### config.mk
export PLATFORM = asap7
export DESIGN_NAME = updi_instr_handler
export DESIGN_NICKNAME = d
export VERILOG_FILES = /design/src/rtl/updi_instr_handler.sv
export SDC_FILE = /design/constraint.sdc
export NUM_CORES = 1
export LEC_CHECK = 0
export BUFFER_PORTS_ARGS = -buffer_cell BUFx2_ASAP7_75t_R
export CORE_UTILIZATION = 51
export CORNER = TC
export CTS_BUF_LIST = BUFx16f_ASAP7_75t_R
export CTS_CLUSTER_SIZE = 40
export DETAILED_ROUTE_END_ITERATION = 7
export PLACE_DENSITY = 0.81
export RECOVER_POWER = 50
export SLEW_MARGIN = 20
export SYNTH_ARGS = -nofsm -noshare
export SYNTH_HDL_FRONTEND = slang
export SYNTH_SLANG_ARGS = --single-unit
### constraint.sdc
# times in ps, capacitances in fF
create_clock -name clk -period 270 [get_ports clk]
set_input_delay 27 -clock clk [delete_from_list [all_inputs] [get_ports clk]]
set_output_delay 27 -clock clk [all_outputs]
set_load 2 [all_outputs]
### src/rtl/updi_instr_handler.sv
// rtl/updi_instr_handler.sv - UPDI instruction serializer into the UART TX FIFO
// Emits SYNCH, opcode and payload bytes, pausing on FIFO full and on per-byte ACK waits.
module updi_instr_handler #(
    parameter int MAX_DATA_SIZE  = 16,
    parameter int DATA_ADDR_BITS = $clog2(MAX_DATA_SIZE)
) (
    input  logic                      clk,
    input  logic                      rst,
    input  logic                      start,
    output logic                      ready,
    output logic                      waiting_for_ack,
    input  logic                      ack_received,
    input  logic [7:0]                opcode,
    input  logic [7:0]                data [MAX_DATA_SIZE],
    input  logic [DATA_ADDR_BITS-1:0] data_len,
    input  logic [MAX_DATA_SIZE-1:0]  wait_ack_after,
    output logic [7:0]                fifo_data,
    output logic                      fifo_wr_en,
    input  logic                      fifo_full
);

    localparam int IDX_W = DATA_ADDR_BITS + 1;

    typedef enum logic [2:0] {
        ST_IDLE,
        ST_SYNCH,
        ST_OPCODE,
        ST_DATA,
        ST_WAIT_ACK
    } state_t;

    state_t                    state, state_d;
    logic [IDX_W-1:0]          idx, idx_d;
    logic [7:0]                op_q;
    logic [7:0]                data_q [MAX_DATA_SIZE];
    logic [DATA_ADDR_BITS-1:0] len_q;
    logic [MAX_DATA_SIZE-1:0]  wait_q;
    logic                      load;
    logic                      last;
    logic [DATA_ADDR_BITS-1:0] sel;

    assign sel  = idx[DATA_ADDR_BITS-1:0];
    // Extra index bit keeps the compare exact even when data_len is at its maximum.
    assign last = (idx + IDX_W'(1)) == {1'b0, len_q};

    always_ff @(posedge clk) begin
        if (rst) begin
            state  <= ST_IDLE;
            idx    <= '0;
            op_q   <= '0;
            len_q  <= '0;
            wait_q <= '0;
            data_q <= '{default: '0};
        end else begin
            state <= state_d;
            idx   <= idx_d;
            if (load) begin
                op_q   <= opcode;
                len_q  <= data_len;
                wait_q <= wait_ack_after;
                data_q <= data;
            end
        end
    end

    always_comb begin
        state_d         = state;
        idx_d           = idx;
        load            = 1'b0;
        ready           = 1'b0;
        waiting_for_ack = 1'b0;
        fifo_wr_en      = 1'b0;
        fifo_data       = 8'h00;
        case (state)
            ST_IDLE: begin
                ready = 1'b1;
                if (start) begin
                    load    = 1'b1;
                    idx_d   = '0;
                    state_d = ST_SYNCH;
                end
            end
            ST_SYNCH: begin
                fifo_data  = 8'h55;
                fifo_wr_en = !fifo_full;
                if (!fifo_full) state_d = ST_OPCODE;
            end
            ST_OPCODE: begin
                fifo_data  = op_q;
                fifo_wr_en = !fifo_full;
                if (!fifo_full) state_d = (len_q == '0) ? ST_IDLE : ST_DATA;
            end
            ST_DATA: begin
                fifo_data  = data_q[sel];
                fifo_wr_en = !fifo_full;
                if (!fifo_full) begin
                    if (wait_q[sel])  state_d = ST_WAIT_ACK;
                    else if (last)    state_d = ST_IDLE;
                    else              idx_d   = idx + IDX_W'(1);
                end
            end
            ST_WAIT_ACK: begin
                waiting_for_ack = 1'b1;
                if (ack_received) begin
                    if (last) begin
                        state_d = ST_IDLE;
                    end else begin
                        idx_d   = idx + IDX_W'(1);
                        state_d = ST_DATA;
                    end
                end
            end
            default: state_d = ST_IDLE;
        endcase
    end

endmodule

Word-level counts from Yosys, hierarchy flattened
Cells that the tools add are included.
{"block": "totals", "reg_bits": 164, "inputBits": 161, "out_inout_bits": 11, "wordCells": 71}
{"block": "op_classes", "add_sub_neg": 1, "order_cmp": 2, "eq_ne": 12, "muxes": 27, "n_bitwise": 1, "n_reduce_logical": 7}
{"cell": "8-bit binary-select mux with 4-bit select", "count": 1}
{"cell": "5-bit two-way mux", "count": 5}
{"cell": "8-bit one-hot mux with 3 select lines", "count": 1}
{"cell": "3-bit two-way mux", "count": 7}
{"cell": "8-bit two-way mux", "count": 2}
{"cell": "3-bit one-hot mux with 5 select lines", "count": 1}
{"cell": "5-bit one-hot mux with 3 select lines", "count": 1}
{"cell": "2-bit != test (second input constant)", "count": 6}
{"cell": "3-bit by 2-bit equality test with 1-bit output (second input constant)", "count": 2}
{"cell": "1-bit two-way mux", "count": 6}
{"cell": "6-bit AND reduction", "count": 1}
{"cell": "5-bit by 1-bit adder with 5-bit output (second input constant)", "count": 1}
{"cell": "5-bit by 4-bit equality test with 1-bit output", "count": 1}
{"cell": "5-bit >= comparator (second input constant)", "count": 1}
{"cell": "4-bit by 5-bit < comparator with 1-bit output (second input constant)", "count": 1}
{"cell": "4-bit NOT with 5-bit output", "count": 1}
{"cell": "5-bit AND reduction", "count": 1}
{"cell": "1-bit binary-select mux with 4-bit select", "count": 1}
{"cell": "4-bit logical NOT", "count": 1}
{"cell": "2-bit two-way mux", "count": 2}
{"cell": "3-bit by 1-bit equality test with 1-bit output (second input constant)", "count": 1}
{"cell": "3-bit equality test (second input constant)", "count": 1}
{"cell": "3-bit logical NOT", "count": 1}
{"cell": "3-bit != test (second input constant)", "count": 1}
{"cell": "other kinds (3)", "count": 3}

Logic depth before layout (Yosys ltp)
Gate-level depths: netlist (run 1).
{"block": "depth", "word_depth": 6, "depth_mapped": 9, "mapped_depth_nobuf": 7}

Worst setup path after synthesis (run 1)
OpenSTA, ideal clock, no wires.
{"block": "synth_timing", "path_type": "flip-flop to output port", "start": "reg idx[0]", "end": "out fifo_data[5]", "t_arrival_ps": 289.4, "required_ps": 243.0, "path_slack_ps": -46.4, "path_stages_with_launch": 10, "n_path_buf": 3, "cell_sequence": "DFFHQNx1 -> BUFx6f -> BUFx4f -> INVx1 -> BUFx2 -> OA211x2 -> AO21x1 -> OA211x2 -> OA21x2 -> AO21x1"}
{"block": "synth_between", "elab_chain_cells": 5}
{"element": "start, declared", "line": "33", "source": "logic [IDX_W-1:0] idx, idx_d;"}
{"element": "start signal, assigned", "line": "56", "source": "idx <= idx_d;"}
{"element": "4-bit NOT with 5-bit output (not written as such)", "line": "94", "source": "fifo_data = data_q[sel];"}
{"element": "8-bit binary-select mux with 4-bit select", "line": "94"}
{"element": "8-bit two-way mux (not written as such) (2 in a row)", "line": "94"}
{"element": "8-bit one-hot mux with 3 select lines", "line": "74", "source": "case (state)"}
{"element": "end, declared", "line": "17", "source": "output logic [7:0] fifo_data,"}
Every way passes these cells. The select of a mux whose other input is x is not followed.

Final worst setup path (run 1)
{"block": "layout_timing", "start": "reg idx[0]", "end": "out fifo_data[7]"}
Same word-level chain as after synthesis.

==> flow_metrics.env, run 1 <==
export IMPL_cp_depth=8
export IMPL_synthCells=967
export IMPL_clkLatencyLatePin_ps=63
export IMPL_die_h_um=17.45
export IMPL_endpoint="fifo_data[7]"
export IMPL_ys_warn_count=1
export IMPL_detail_route_iter0_violations=244
export IMPL_drtPass1Iterations=4
export IMPL_diodes=0
export IMPL_rsz0062_at_grt="yes"
export IMPL_synth_top_area_share_pct=39.26
export IMPL_fin_setup_tns_ps=-2971
export IMPL_dpl_instance_area_sq_um=137.1
export IMPL_drtAntennaViolNets=0
export IMPL_cp_slowest_cell="DFFHQNx3"
export IMPL_cpLargestDelayFamily="compound AO/OA/AOI/OAI gates"
export IMPL_synth_top_cells_by_area="DFFHQNx1 (39%), OA211x2 (22%), NAND2x1 (10%)"
export IMPL_initial_core_util_pct=52.35
export IMPL_ys_seq_area_share_pct=39.26
export IMPL_synth_area_sq_um=121.8
export IMPL_overflow=0
export IMPL_r2r_slack_ps=-72
export IMPL_hold_path_class="in2reg"
export IMPL_outcome="complete, but fails checks"
export IMPL_critPathBufInv=2
export IMPL_fin_crit_sh_pct=148.6
export IMPL_fp_dieW_um=17.45
export IMPL_ir_worst_vdd_uv=7811
export IMPL_fin_skew_ps=10.74
export IMPL_pin_count=172
export IMPL_tightest_slew_ps=121.4
export IMPL_cts_buffer_depth=2
export IMPL_drc=0
export IMPL_die_area_sq_um=304.6
export IMPL_cp_startpoint="idx[0]"
export IMPL_min_from="data[35]"
export IMPL_grt_pass1_wl_um=4802
export IMPL_gp_congestion=0.5743
export IMPL_synth_net_count=1128
export IMPL_report_final_slew_viol_count=0
export IMPL_grt_pass1_vias=9414
export IMPL_nNetsFinal=1443
export IMPL_cts_buffers=17
export IMPL_num_vias=10600
export IMPL_syn_to_final_growth_pct=30.36
export IMPL_wirelength_um=3206
export IMPL_avgRoutedWirePerCell_um=2.279
export IMPL_reg2reg_to="state[0]"
export IMPL_slew_headroom_pct=62.08
export IMPL_cts_root_buf="BUFx16f"
export IMPL_grt_max_degree=51
export IMPL_endpoint_kind="output port"
export IMPL_yosysUniqueCellTypes=30
export IMPL_portBuffers=171
export IMPL_clk_pin_slew_ps=14
export IMPL_drive_gt1_share_pct=54.44
export IMPL_holdWs_ps=-0.8476
export IMPL_synth_area_per_cell_sq_um=0.1260
export IMPL_dp_cells=1216
export IMPL_violations="hold timing, setup timing"
export IMPL_power_density_nw_per_um2=21380
export IMPL_cts_tree="built"
export IMPL_critPathKind="reg2out"
export IMPL_via_per_inst=7.532
export IMPL_cts_sinks=164
export IMPL_finalHoldViolations=3
export IMPL_critical_path_required_ps=243
export IMPL_setup_violations_final=160
export IMPL_fin_crit_ps=401.3
export IMPL_stdcell_area_sq_um=158.8
export IMPL_fin_total_pwr_uw=3395
export IMPL_finalNonFillerCells=1407
export IMPL_post_place_ws_ps=-73.51
export IMPL_max_stage_delay_ps=79
export IMPL_dpl_hpwl_um=2077
export IMPL_cp_max_fo=27
export IMPL_fmax_mhz=2492
export IMPL_core_area_sq_um=232.7
export IMPL_reg2reg_depth=8
export IMPL_r2r_start="idx[0]"
export IMPL_htreeDepth=4
export IMPL_path_cells="BUFx24, NAND2x1, OA211x2, OR3x1, OA211x2, OA21x2, AO21x1, BUFx3"
export IMPL_grtUsageTotal_pct=12.31
export IMPL_fillers=1063
export IMPL_placementRows=56
export IMPL_crit_top_cell="OA211x2"
export IMPL_start_kind="flop"
export IMPL_leakagePower_uw=0.1526
export IMPL_synth_ff_latch_count=164
export IMPL_yosysTopAreaCell="DFFHQNx1"
export IMPL_critical_path_arrival_ps=374
export IMPL_setup_ws_ps=-131.3
export IMPL_maxCapViolCount=0
worst min path at each step:
stage	cells past startpoint	to	slack (ps)
2_1_floorplan	1	data_q[119]	46
3_3_place_gp	2	data_q[76]	63
3_5_place_dp	2	data_q[31]	63
4_1_cts	2	data_q[59]	0.01
5_1_grt	2	data_q[46]	0.1
6_report	2	data_q[35]	-0.8
stage by stage:
step | hold WS [ps] | utilization, %
2_1_floorplan | 46.40 | -
3_3_place_gp | 62.68 | 58.93
3_5_place_dp | 62.80 | 58.93
4_1_cts | 0.009902 | 66.87
5_1_grt | 0.1372 | 68.25
6_report | -0.8476 | 68.25
report_power, final:
part	leakage, uW	internal, uW	switching, uW	total [uW]
clock network	0.0110	488	355	844
registers	0.0372	1070	121	1190
logic	0.104	715	643	1360
cell type report:
type                       instances  area, sq um  share of cell area (%)
sequential                       164        47.88                   30.15
timing repair buffer             392        32.38                   20.39
multi-input combinational        615        63.03                   39.69
tap                              112        3.266                   2.057
clock inverter                    14        2.318                   1.460
inverter                          92        4.155                   2.617
clock buffer                      18        5.774                   3.636
state kept, by name (all words and copies together), names as in the netlist:
register	cells
len_q	4
idx	5
wait_q	16
data_q	128
op_q	8
state	3
cells in the final DEF (no fill, tap or decap), types with 4 or more instances in the layout:
master and instances:
BUFx16f 20, OAI21x1 4, AND2x2 11, OA211x2 227, INVx2 4, CKINVDCx6p67 4, OA21x2 12, AND3x1 8
NAND2x1 142, BUFx6f 14, OR3x1 19, BUFx3 54, AO21x1 126, DFFHQNx1 162, OR2x2 8, OA31x2 5
BUFx2 312, INVx1 88, INVx6 4, NOR2x1 22
cells in the mapped netlist (all sizes together):
| master | number |
|---|---|
| AND2 | 11 |
| OR2 | 8 |
| INV | 92 |
| AO32 | 2 |
| XNOR2 | 3 |
| OA31 | 5 |
| NOR2 | 23 |
| AO21 | 126 |
| OAI21 | 4 |
| AOI21 | 3 |
| OA21 | 12 |
| NOR3 | 3 |
| DFFHQN | 164 |
| NAND2 | 144 |
| OR3 | 20 |
| AO221 | 3 |
| OR5 | 3 |
| OR4 | 3 |
| AO31 | 1 |
| BUF | 98 |
| OA211 | 226 |
| AOI22 | 1 |
| AOI211 | 1 |
| OA33 | 2 |
| AND3 | 9 |
cells by family after synthesis:
kind of cell / after synthesis / synth area share [%]
compound gates: 386 / 34.51
simple gates: 224 / 16.39
buf+inv: 190 / 9.455
flops: 164 / 39.26
xor+xnor: 3 / 0.3950
timing repair:
item,4_1_cts,5_1_grt
hold buffers,120,25
hold endpoints to repair,120,25
endpoints found under the setup margin,18,101
setup buffers,3,3
gates resized for setup,17,16
gates cloned,5,3
pin swaps,1,4
layer usage:
layer  routed length, um  global-route usage (%)
M5                   122                   3.476
M4                   399                   3.747
M2                  1110                   28.22
M3                  1574                   24.62
M7                     0                       0
M6                     0                       0
Note: power is estimated with default switching activity, not from simulation.
==> run 2: changes to the inputs <==
- SKIP_CTS_REPAIR_TIMING: default -> 1
- SKIP_LAST_GASP: default -> 1
==> run 2 against run 1 <==
Net effect:
- the run still ends with hold timing, setup timing unresolved
- register-to-register slack improved by 3 ps
- sequential power barely moved
- combinational power shrank 5%
- non-clock buffer count down 8
- total power decreased by 1.9%
- maximum frequency decreased by 0.56%
- via count is 1.3% lower
- critical path depth is 1 higher
- cell area fell by 1.1%
- sequential share of layout area is 0.33 points higher
- core utilization fell by 0.73 points
- largest power group unchanged
- highest routed layer unchanged
==> flow_metrics.env, run 2 (synthesis results as in run 1) <==
export IMPL_via_per_inst=7.481
export IMPL_nNetsFinal=1434
export IMPL_leakagePower_uw=0.1501
export IMPL_holdWs_ps=-1.960
export IMPL_grtUsageTotal_pct=11.45
export IMPL_drc=0
export IMPL_cts_sinks=164
export IMPL_top_register="data_q"
export IMPL_report_final_slew_viol_count=0
export IMPL_fin_crit_sh_pct=149.5
export IMPL_critical_path_arrival_ps=377
export IMPL_portBuffers=171
export IMPL_grt_max_degree=81
export IMPL_gp_congestion=0.5743
export IMPL_fmax_mhz=2478
export IMPL_maxCapViolCount=0
export IMPL_setup_ws_ps=-133.6
export IMPL_hold_path_class="in2reg"
export IMPL_power_density_nw_per_um2=21200
export IMPL_cts_buffer_depth=2
export IMPL_drtPass1Iterations=4
export IMPL_crit_top_cell="OA211x2"
export IMPL_critical_path_required_ps=243
export IMPL_drive_gt1_share_pct=53.97
export IMPL_placementRows=56
export IMPL_fp_dieW_um=17.45
export IMPL_start_kind="flop"
export IMPL_die_area_sq_um=304.6
export IMPL_detail_route_iter0_violations=287
export IMPL_pin_count=172
export IMPL_setup_violations_final=114
export IMPL_post_place_ws_ps=-73.51
export IMPL_ir_worst_vdd_uv=7805
export IMPL_diodes=0
export IMPL_clk_pin_slew_ps=13
export IMPL_htreeDepth=4
export IMPL_core_area_sq_um=232.7
export IMPL_cts_tree="built"
export IMPL_dpl_hpwl_um=2077
export IMPL_outcome="complete, but fails checks"
export IMPL_drtAntennaViolNets=0
export IMPL_reg_top3="data_q x128, wait_q x16, op_q x8"
export IMPL_slew_headroom_pct=62.69
export IMPL_grt_pass1_wl_um=4443
export IMPL_min_from="data[105]"
export IMPL_final_common_cell="BUFx2"
export IMPL_grt_pass1_vias=8633
export IMPL_avgRoutedWirePerCell_um=2.238
export IMPL_path_cells="BUFx4f, BUFx16f, NAND2x1, OA211x2, OR3x1, OA211x2, OA21x2, AO21x1, BUFx2"
export IMPL_final_util_pct=67.51
export IMPL_largest_reg_flops=128
export IMPL_violations="hold timing, setup timing"
export IMPL_wirelength_um=3129
export IMPL_fin_crit_ps=403.6
export IMPL_fin_total_pwr_uw=3330
export IMPL_cts_root_buf="BUFx16f"
export IMPL_r2r_start="idx[0]"
export IMPL_cp_slowest_cell="DFFHQNx3"
export IMPL_tightest_slew_ps=119.4
export IMPL_die_h_um=17.45
export IMPL_num_vias=10460
export IMPL_cp_startpoint="idx[0]"
export IMPL_finalHoldViolations=8
export IMPL_cp_max_fo=26
export IMPL_endpoint_kind="output port"
export IMPL_final_cell_mix="BUFx2 (310), OA211x2 (227), DFFHQNx1 (162), NAND2x1 (144), AO21x1 (126)"
export IMPL_clkLatencyLatePin_ps=63
export IMPL_cts_buffers=17
export IMPL_rsz0062_at_grt="yes"
export IMPL_fin_skew_ps=10.44
export IMPL_syn_to_final_growth_pct=28.96
export IMPL_initial_core_util_pct=52.35
export IMPL_overflow=0
export IMPL_critPathKind="reg2out"
export IMPL_max_stage_delay_ps=70
==> run 2: changes by cell type in the layout (fill, tap and decap cells not counted), sizes merged <==
| cell | previous run | this run |
|---|---|---|
| BUF | 410 | 402 |
| NAND2 | 145 | 144 |
==> run 2: final timing paths <==
path	cells past startpoint	slack [ps]	endpoint
worst min register to register	2	84	data_q[76]
worst min-delay path	2	-2	data_q[105]
worst max-delay path	9	-134	fifo_data[5]
worst max register to register	8	-69	idx[1]
==> run 2: layout make-up <==
type,count,area [sq um]
Multi-Input combinational cell,614,62.77
Sequential cell,164,47.88
Clock buffer,18,5.774
Clock inverter,14,2.318
Timing Repair Buffer,384,30.98
Fill cell,1086,75.60
Tap cell,112,3.266
Inverter,92,4.112
==> run 2: power breakdown <==
| group | switching (uW) | leakage, uW | internal (uW) |
|---|---|---|---|
| Combinational | 618 | 0.102 | 676 |
| Clock | 353 | 0.0110 | 488 |
| Sequential | 122 | 0.0372 | 1070 |
| Total | 1090 | 0.150 | 2240 |
==> run 2: through the flow <==
stage / setup TNS [ps] / area [sq um] / instances
detailed placement: -1039 / 137.1 / 1216
CTS: -1724 / 145.2 / 1248
floorplan: -540.0 / 122.1 / 967
global route: -3077 / 157.1 / 1398
finish: -2207 / 157.1 / 1398
global placement: -998.7 / 137.1 / 1216
==> run 2: layer usage <==
layer / global-route usage (%) / routed length [um] / vias up
M5: 3.636 / 113 / 0
M7: 0 / 0 / -
M1: - / - / 4020
M3: 21.83 / 1534 / 760
M2: 27.00 / 1113 / 5557
M4: 3.696 / 368 / 122
M6: 0 / 0 / 0
==> run 2: critical path: cells and delay by family, from the launching register on <==
family	cells	cell delay, ps
and+or+nand+nor	2	42
AOI/OAI and AO/OA	4	121
DFF	1	70
buffers and inverters	3	75
==> run 3: changes to the inputs <==
- ABC_AREA: default -> 1
- CTS_BUF_LIST: BUFx16f_ASAP7_75t_R -> default
- SLEW_MARGIN: 20 -> default
==> run 3 against run 2 <==
Net effect:
- the run still ends with hold timing, setup timing unresolved
- worst setup slack better by 18 ps
- synthesized cell count is 11% lower
- clock skew decreased by 4.8 ps
- combinational power decreased by 9%
- non-clock buffer count grew 113
- register-to-register slack better by 19 ps
- core utilization up 2.5 points
- cell count rose by 2.1%
- sequential share of layout area fell by 0.68 points
==> flow_metrics.env, run 3 <==
export IMPL_avgRoutedWirePerCell_um=2.168
export IMPL_async_reset_ff_share_pct=0
export IMPL_grt_max_degree=49
export IMPL_num_vias=10230
export IMPL_cts_tree="built"
export IMPL_hold_path_class="in2reg"
export IMPL_synth_top_cells_by_area="DFFHQNx1 (41%), OA211x2 (16%), NAND2x1 (12%)"
export IMPL_ir_worst_vdd_uv=7002
export IMPL_cts_root_buf="BUFx4"
export IMPL_synth_ff_latch_count=164
export IMPL_fin_total_pwr_uw=3078
export IMPL_slew_headroom_pct=71.72
export IMPL_portBuffers=171
export IMPL_endpoint_kind="output port"
export IMPL_fmax_mhz=2597
export IMPL_yosysMostFrequentCell="NAND2x1"
export IMPL_grt_pass1_wl_um=4142
export IMPL_die_h_um=17.21
export IMPL_fin_skew_ps=5.646
export IMPL_switching_share_pct=32.82
export IMPL_stdcell_area_sq_um=160.5
export IMPL_via_per_inst=7.162
export IMPL_synth_area_sq_um=117.9
export IMPL_grtUsageTotal_pct=10.88
export IMPL_drc=0
export IMPL_detail_route_iter0_violations=216
export IMPL_yosysUniqueCellTypes=30
export IMPL_cp_max_fo=17
export IMPL_setup_violations_final=144
export IMPL_holdWs_ps=-27.02
export IMPL_finalHoldViolations=39
export IMPL_combPwrFrac_pct=38.1
export IMPL_clkLatencyLatePin_ps=86
export IMPL_yosysTopAreaCell="DFFHQNx1"
export IMPL_top_register="data_q"
export IMPL_leakagePower_uw=0.1532
export IMPL_dpl_hpwl_um=2003
export IMPL_initial_core_util_pct=51.39
export IMPL_maxCapViolCount=0
export IMPL_fin_setup_tns_ps=-2244
export IMPL_report_final_slew_viol_count=0
export IMPL_pin_count=172
export IMPL_synth_top_flop_cell="DFFHQNx1"
export IMPL_dp_cells=1144
export IMPL_htreeDepth=4
export IMPL_cts_sinks=164
export IMPL_fin_crit_sh_pct=142.6
export IMPL_ys_seq_area_share_pct=40.56
export IMPL_synth_area_per_cell_sq_um=0.1363
export IMPL_synth_net_count=1026
export IMPL_gp_congestion=0.5761
export IMPL_wirelength_um=3096
export IMPL_drtAntennaViolNets=0
export IMPL_cts_buffers=17
export IMPL_final_common_cell="BUFx2"
export IMPL_outcome="complete, but fails checks"
export IMPL_syn_to_final_growth_pct=36.16
export IMPL_p_sw_uw=1010
export IMPL_violations="hold timing, setup timing"
export IMPL_cts_buffer_depth=2
export IMPL_setup_ws_ps=-115.1
export IMPL_dpl_instance_area_sq_um=135.1
export IMPL_synthTopCellsByCount="NAND2x1 (168), DFFHQNx1 (164), OA211x2 (162), AO21x1 (68), BUFx2 (61)"
export IMPL_clk_pin_slew_ps=17
export IMPL_start_kind="flop"
export IMPL_rsz0062_at_grt="yes"
export IMPL_fp_dieW_um=17.21
export IMPL_clkPwrFrac_pct=22.7
export IMPL_power_density_nw_per_um2=19170
export IMPL_synthCells=865
export IMPL_finalNonFillerCells=1428
export IMPL_final_util_pct=69.97
export IMPL_placementRows=56
export IMPL_fin_crit_ps=385.1
export IMPL_p_seq_share_pct=39.2
export IMPL_die_area_sq_um=296.0
export IMPL_grt_pass1_vias=8400
export IMPL_nNetsFinal=1464
export IMPL_final_cell_mix="BUFx2 (406), NAND2x1 (168), DFFHQNx1 (163), OA211x2 (162), AO21x1 (68)"
export IMPL_synth_top_area_share_pct=40.56
export IMPL_critical_path_arrival_ps=358
export IMPL_core_area_sq_um=229.4
export IMPL_drtPass1Iterations=4
export IMPL_critical_path_required_ps=243
export IMPL_fillers=1016
export IMPL_hold_depth=2
export IMPL_ys_warn_count=1
export IMPL_power_internal_uw=2067
export IMPL_tightest_slew_ps=90.50
export IMPL_reg_top3="data_q x128, wait_q x16, op_q x8"
export IMPL_critPathKind="reg2out"
export IMPL_largest_reg_flops=128
export IMPL_diodes=0
export IMPL_overflow=0
export IMPL_reg2reg_depth=11
export IMPL_drive_gt1_share_pct=58.28
## run 3: critical path, stage by stage, from the launching register on
cell      delay [ps]
DFFHQNx2          63
BUFx6f            27
BUFx4f            30
AO21x1            28
AO21x1            23
OA211x2           35
OA21x2            26
OAI22x1           14
BUFx3             23
## run 3: routing by layer
metal	track usage (%)	routed length [um]	vias up
M7	0	0	-
M6	0	0	0
M5	3.423	119	0
M4	3.503	294	134
M3	21.30	1592	692
M2	25.06	1089	5462
M1	-	-	3939
## run 3: layout make-up
cell class / instances / area, sq um / share of cell area, %
Timing Repair inverter: 1 / 0.08748 / 0.05449
Clock inverter: 7 / 0.6415 / 0.3996
Inverter: 27 / 1.473 / 0.9173
Sequential cell: 164 / 47.84 / 29.80
Clock buffer: 25 / 5.176 / 3.224
Tap cell: 112 / 3.266 / 2.034
Multi-Input combinational cell: 595 / 62.37 / 38.85
Timing Repair Buffer: 497 / 39.69 / 24.72
## run 3: worst paths after layout
check,start,to,slack [ps]
worst max-delay path,idx[0],fifo_data[7],-115
worst min-delay path,data[30],data_q[30],-27
worst max register to register,idx[1],state[0],-50
worst min register to register,idx[4],idx[4],81
## run 3: metrics by stage
stage,hold slack (ps),setup slack (ps)
floorplan,45.04,-12.95
global placement,54.11,-35.70
detailed placement,54.92,-38.00
CTS,-33.50,-127.9
global route,-31.14,-128.4
finish,-27.02,-115.1
## run 3: kinds of logic (layout without fill, tap and decap cells)
family                 after synthesis  in the layout  synth area share (%)
AO/OA/AOI/OAI                      357            357                 33.37
XOR/XNOR                             5              5                0.6801
buffers and inverters              107            557                 6.900
flip-flops                         164            164                 40.56
AND/OR/NAND/NOR                    232            233                 18.49
## run 3: power by group through the flow
| stage | clock [uW] | combinational [uW] | sequential [uW] |
|---|---|---|---|
| floorplan | 0 | 899 | 1210 |
| global route | 722 | 1220 | 1220 |
| detailed placement | 0 | 1070 | 1230 |
| CTS | 700 | 1080 | 1210 |
| global placement | 0 | 1060 | 1230 |
| finish | 699 | 1170 | 1210 |
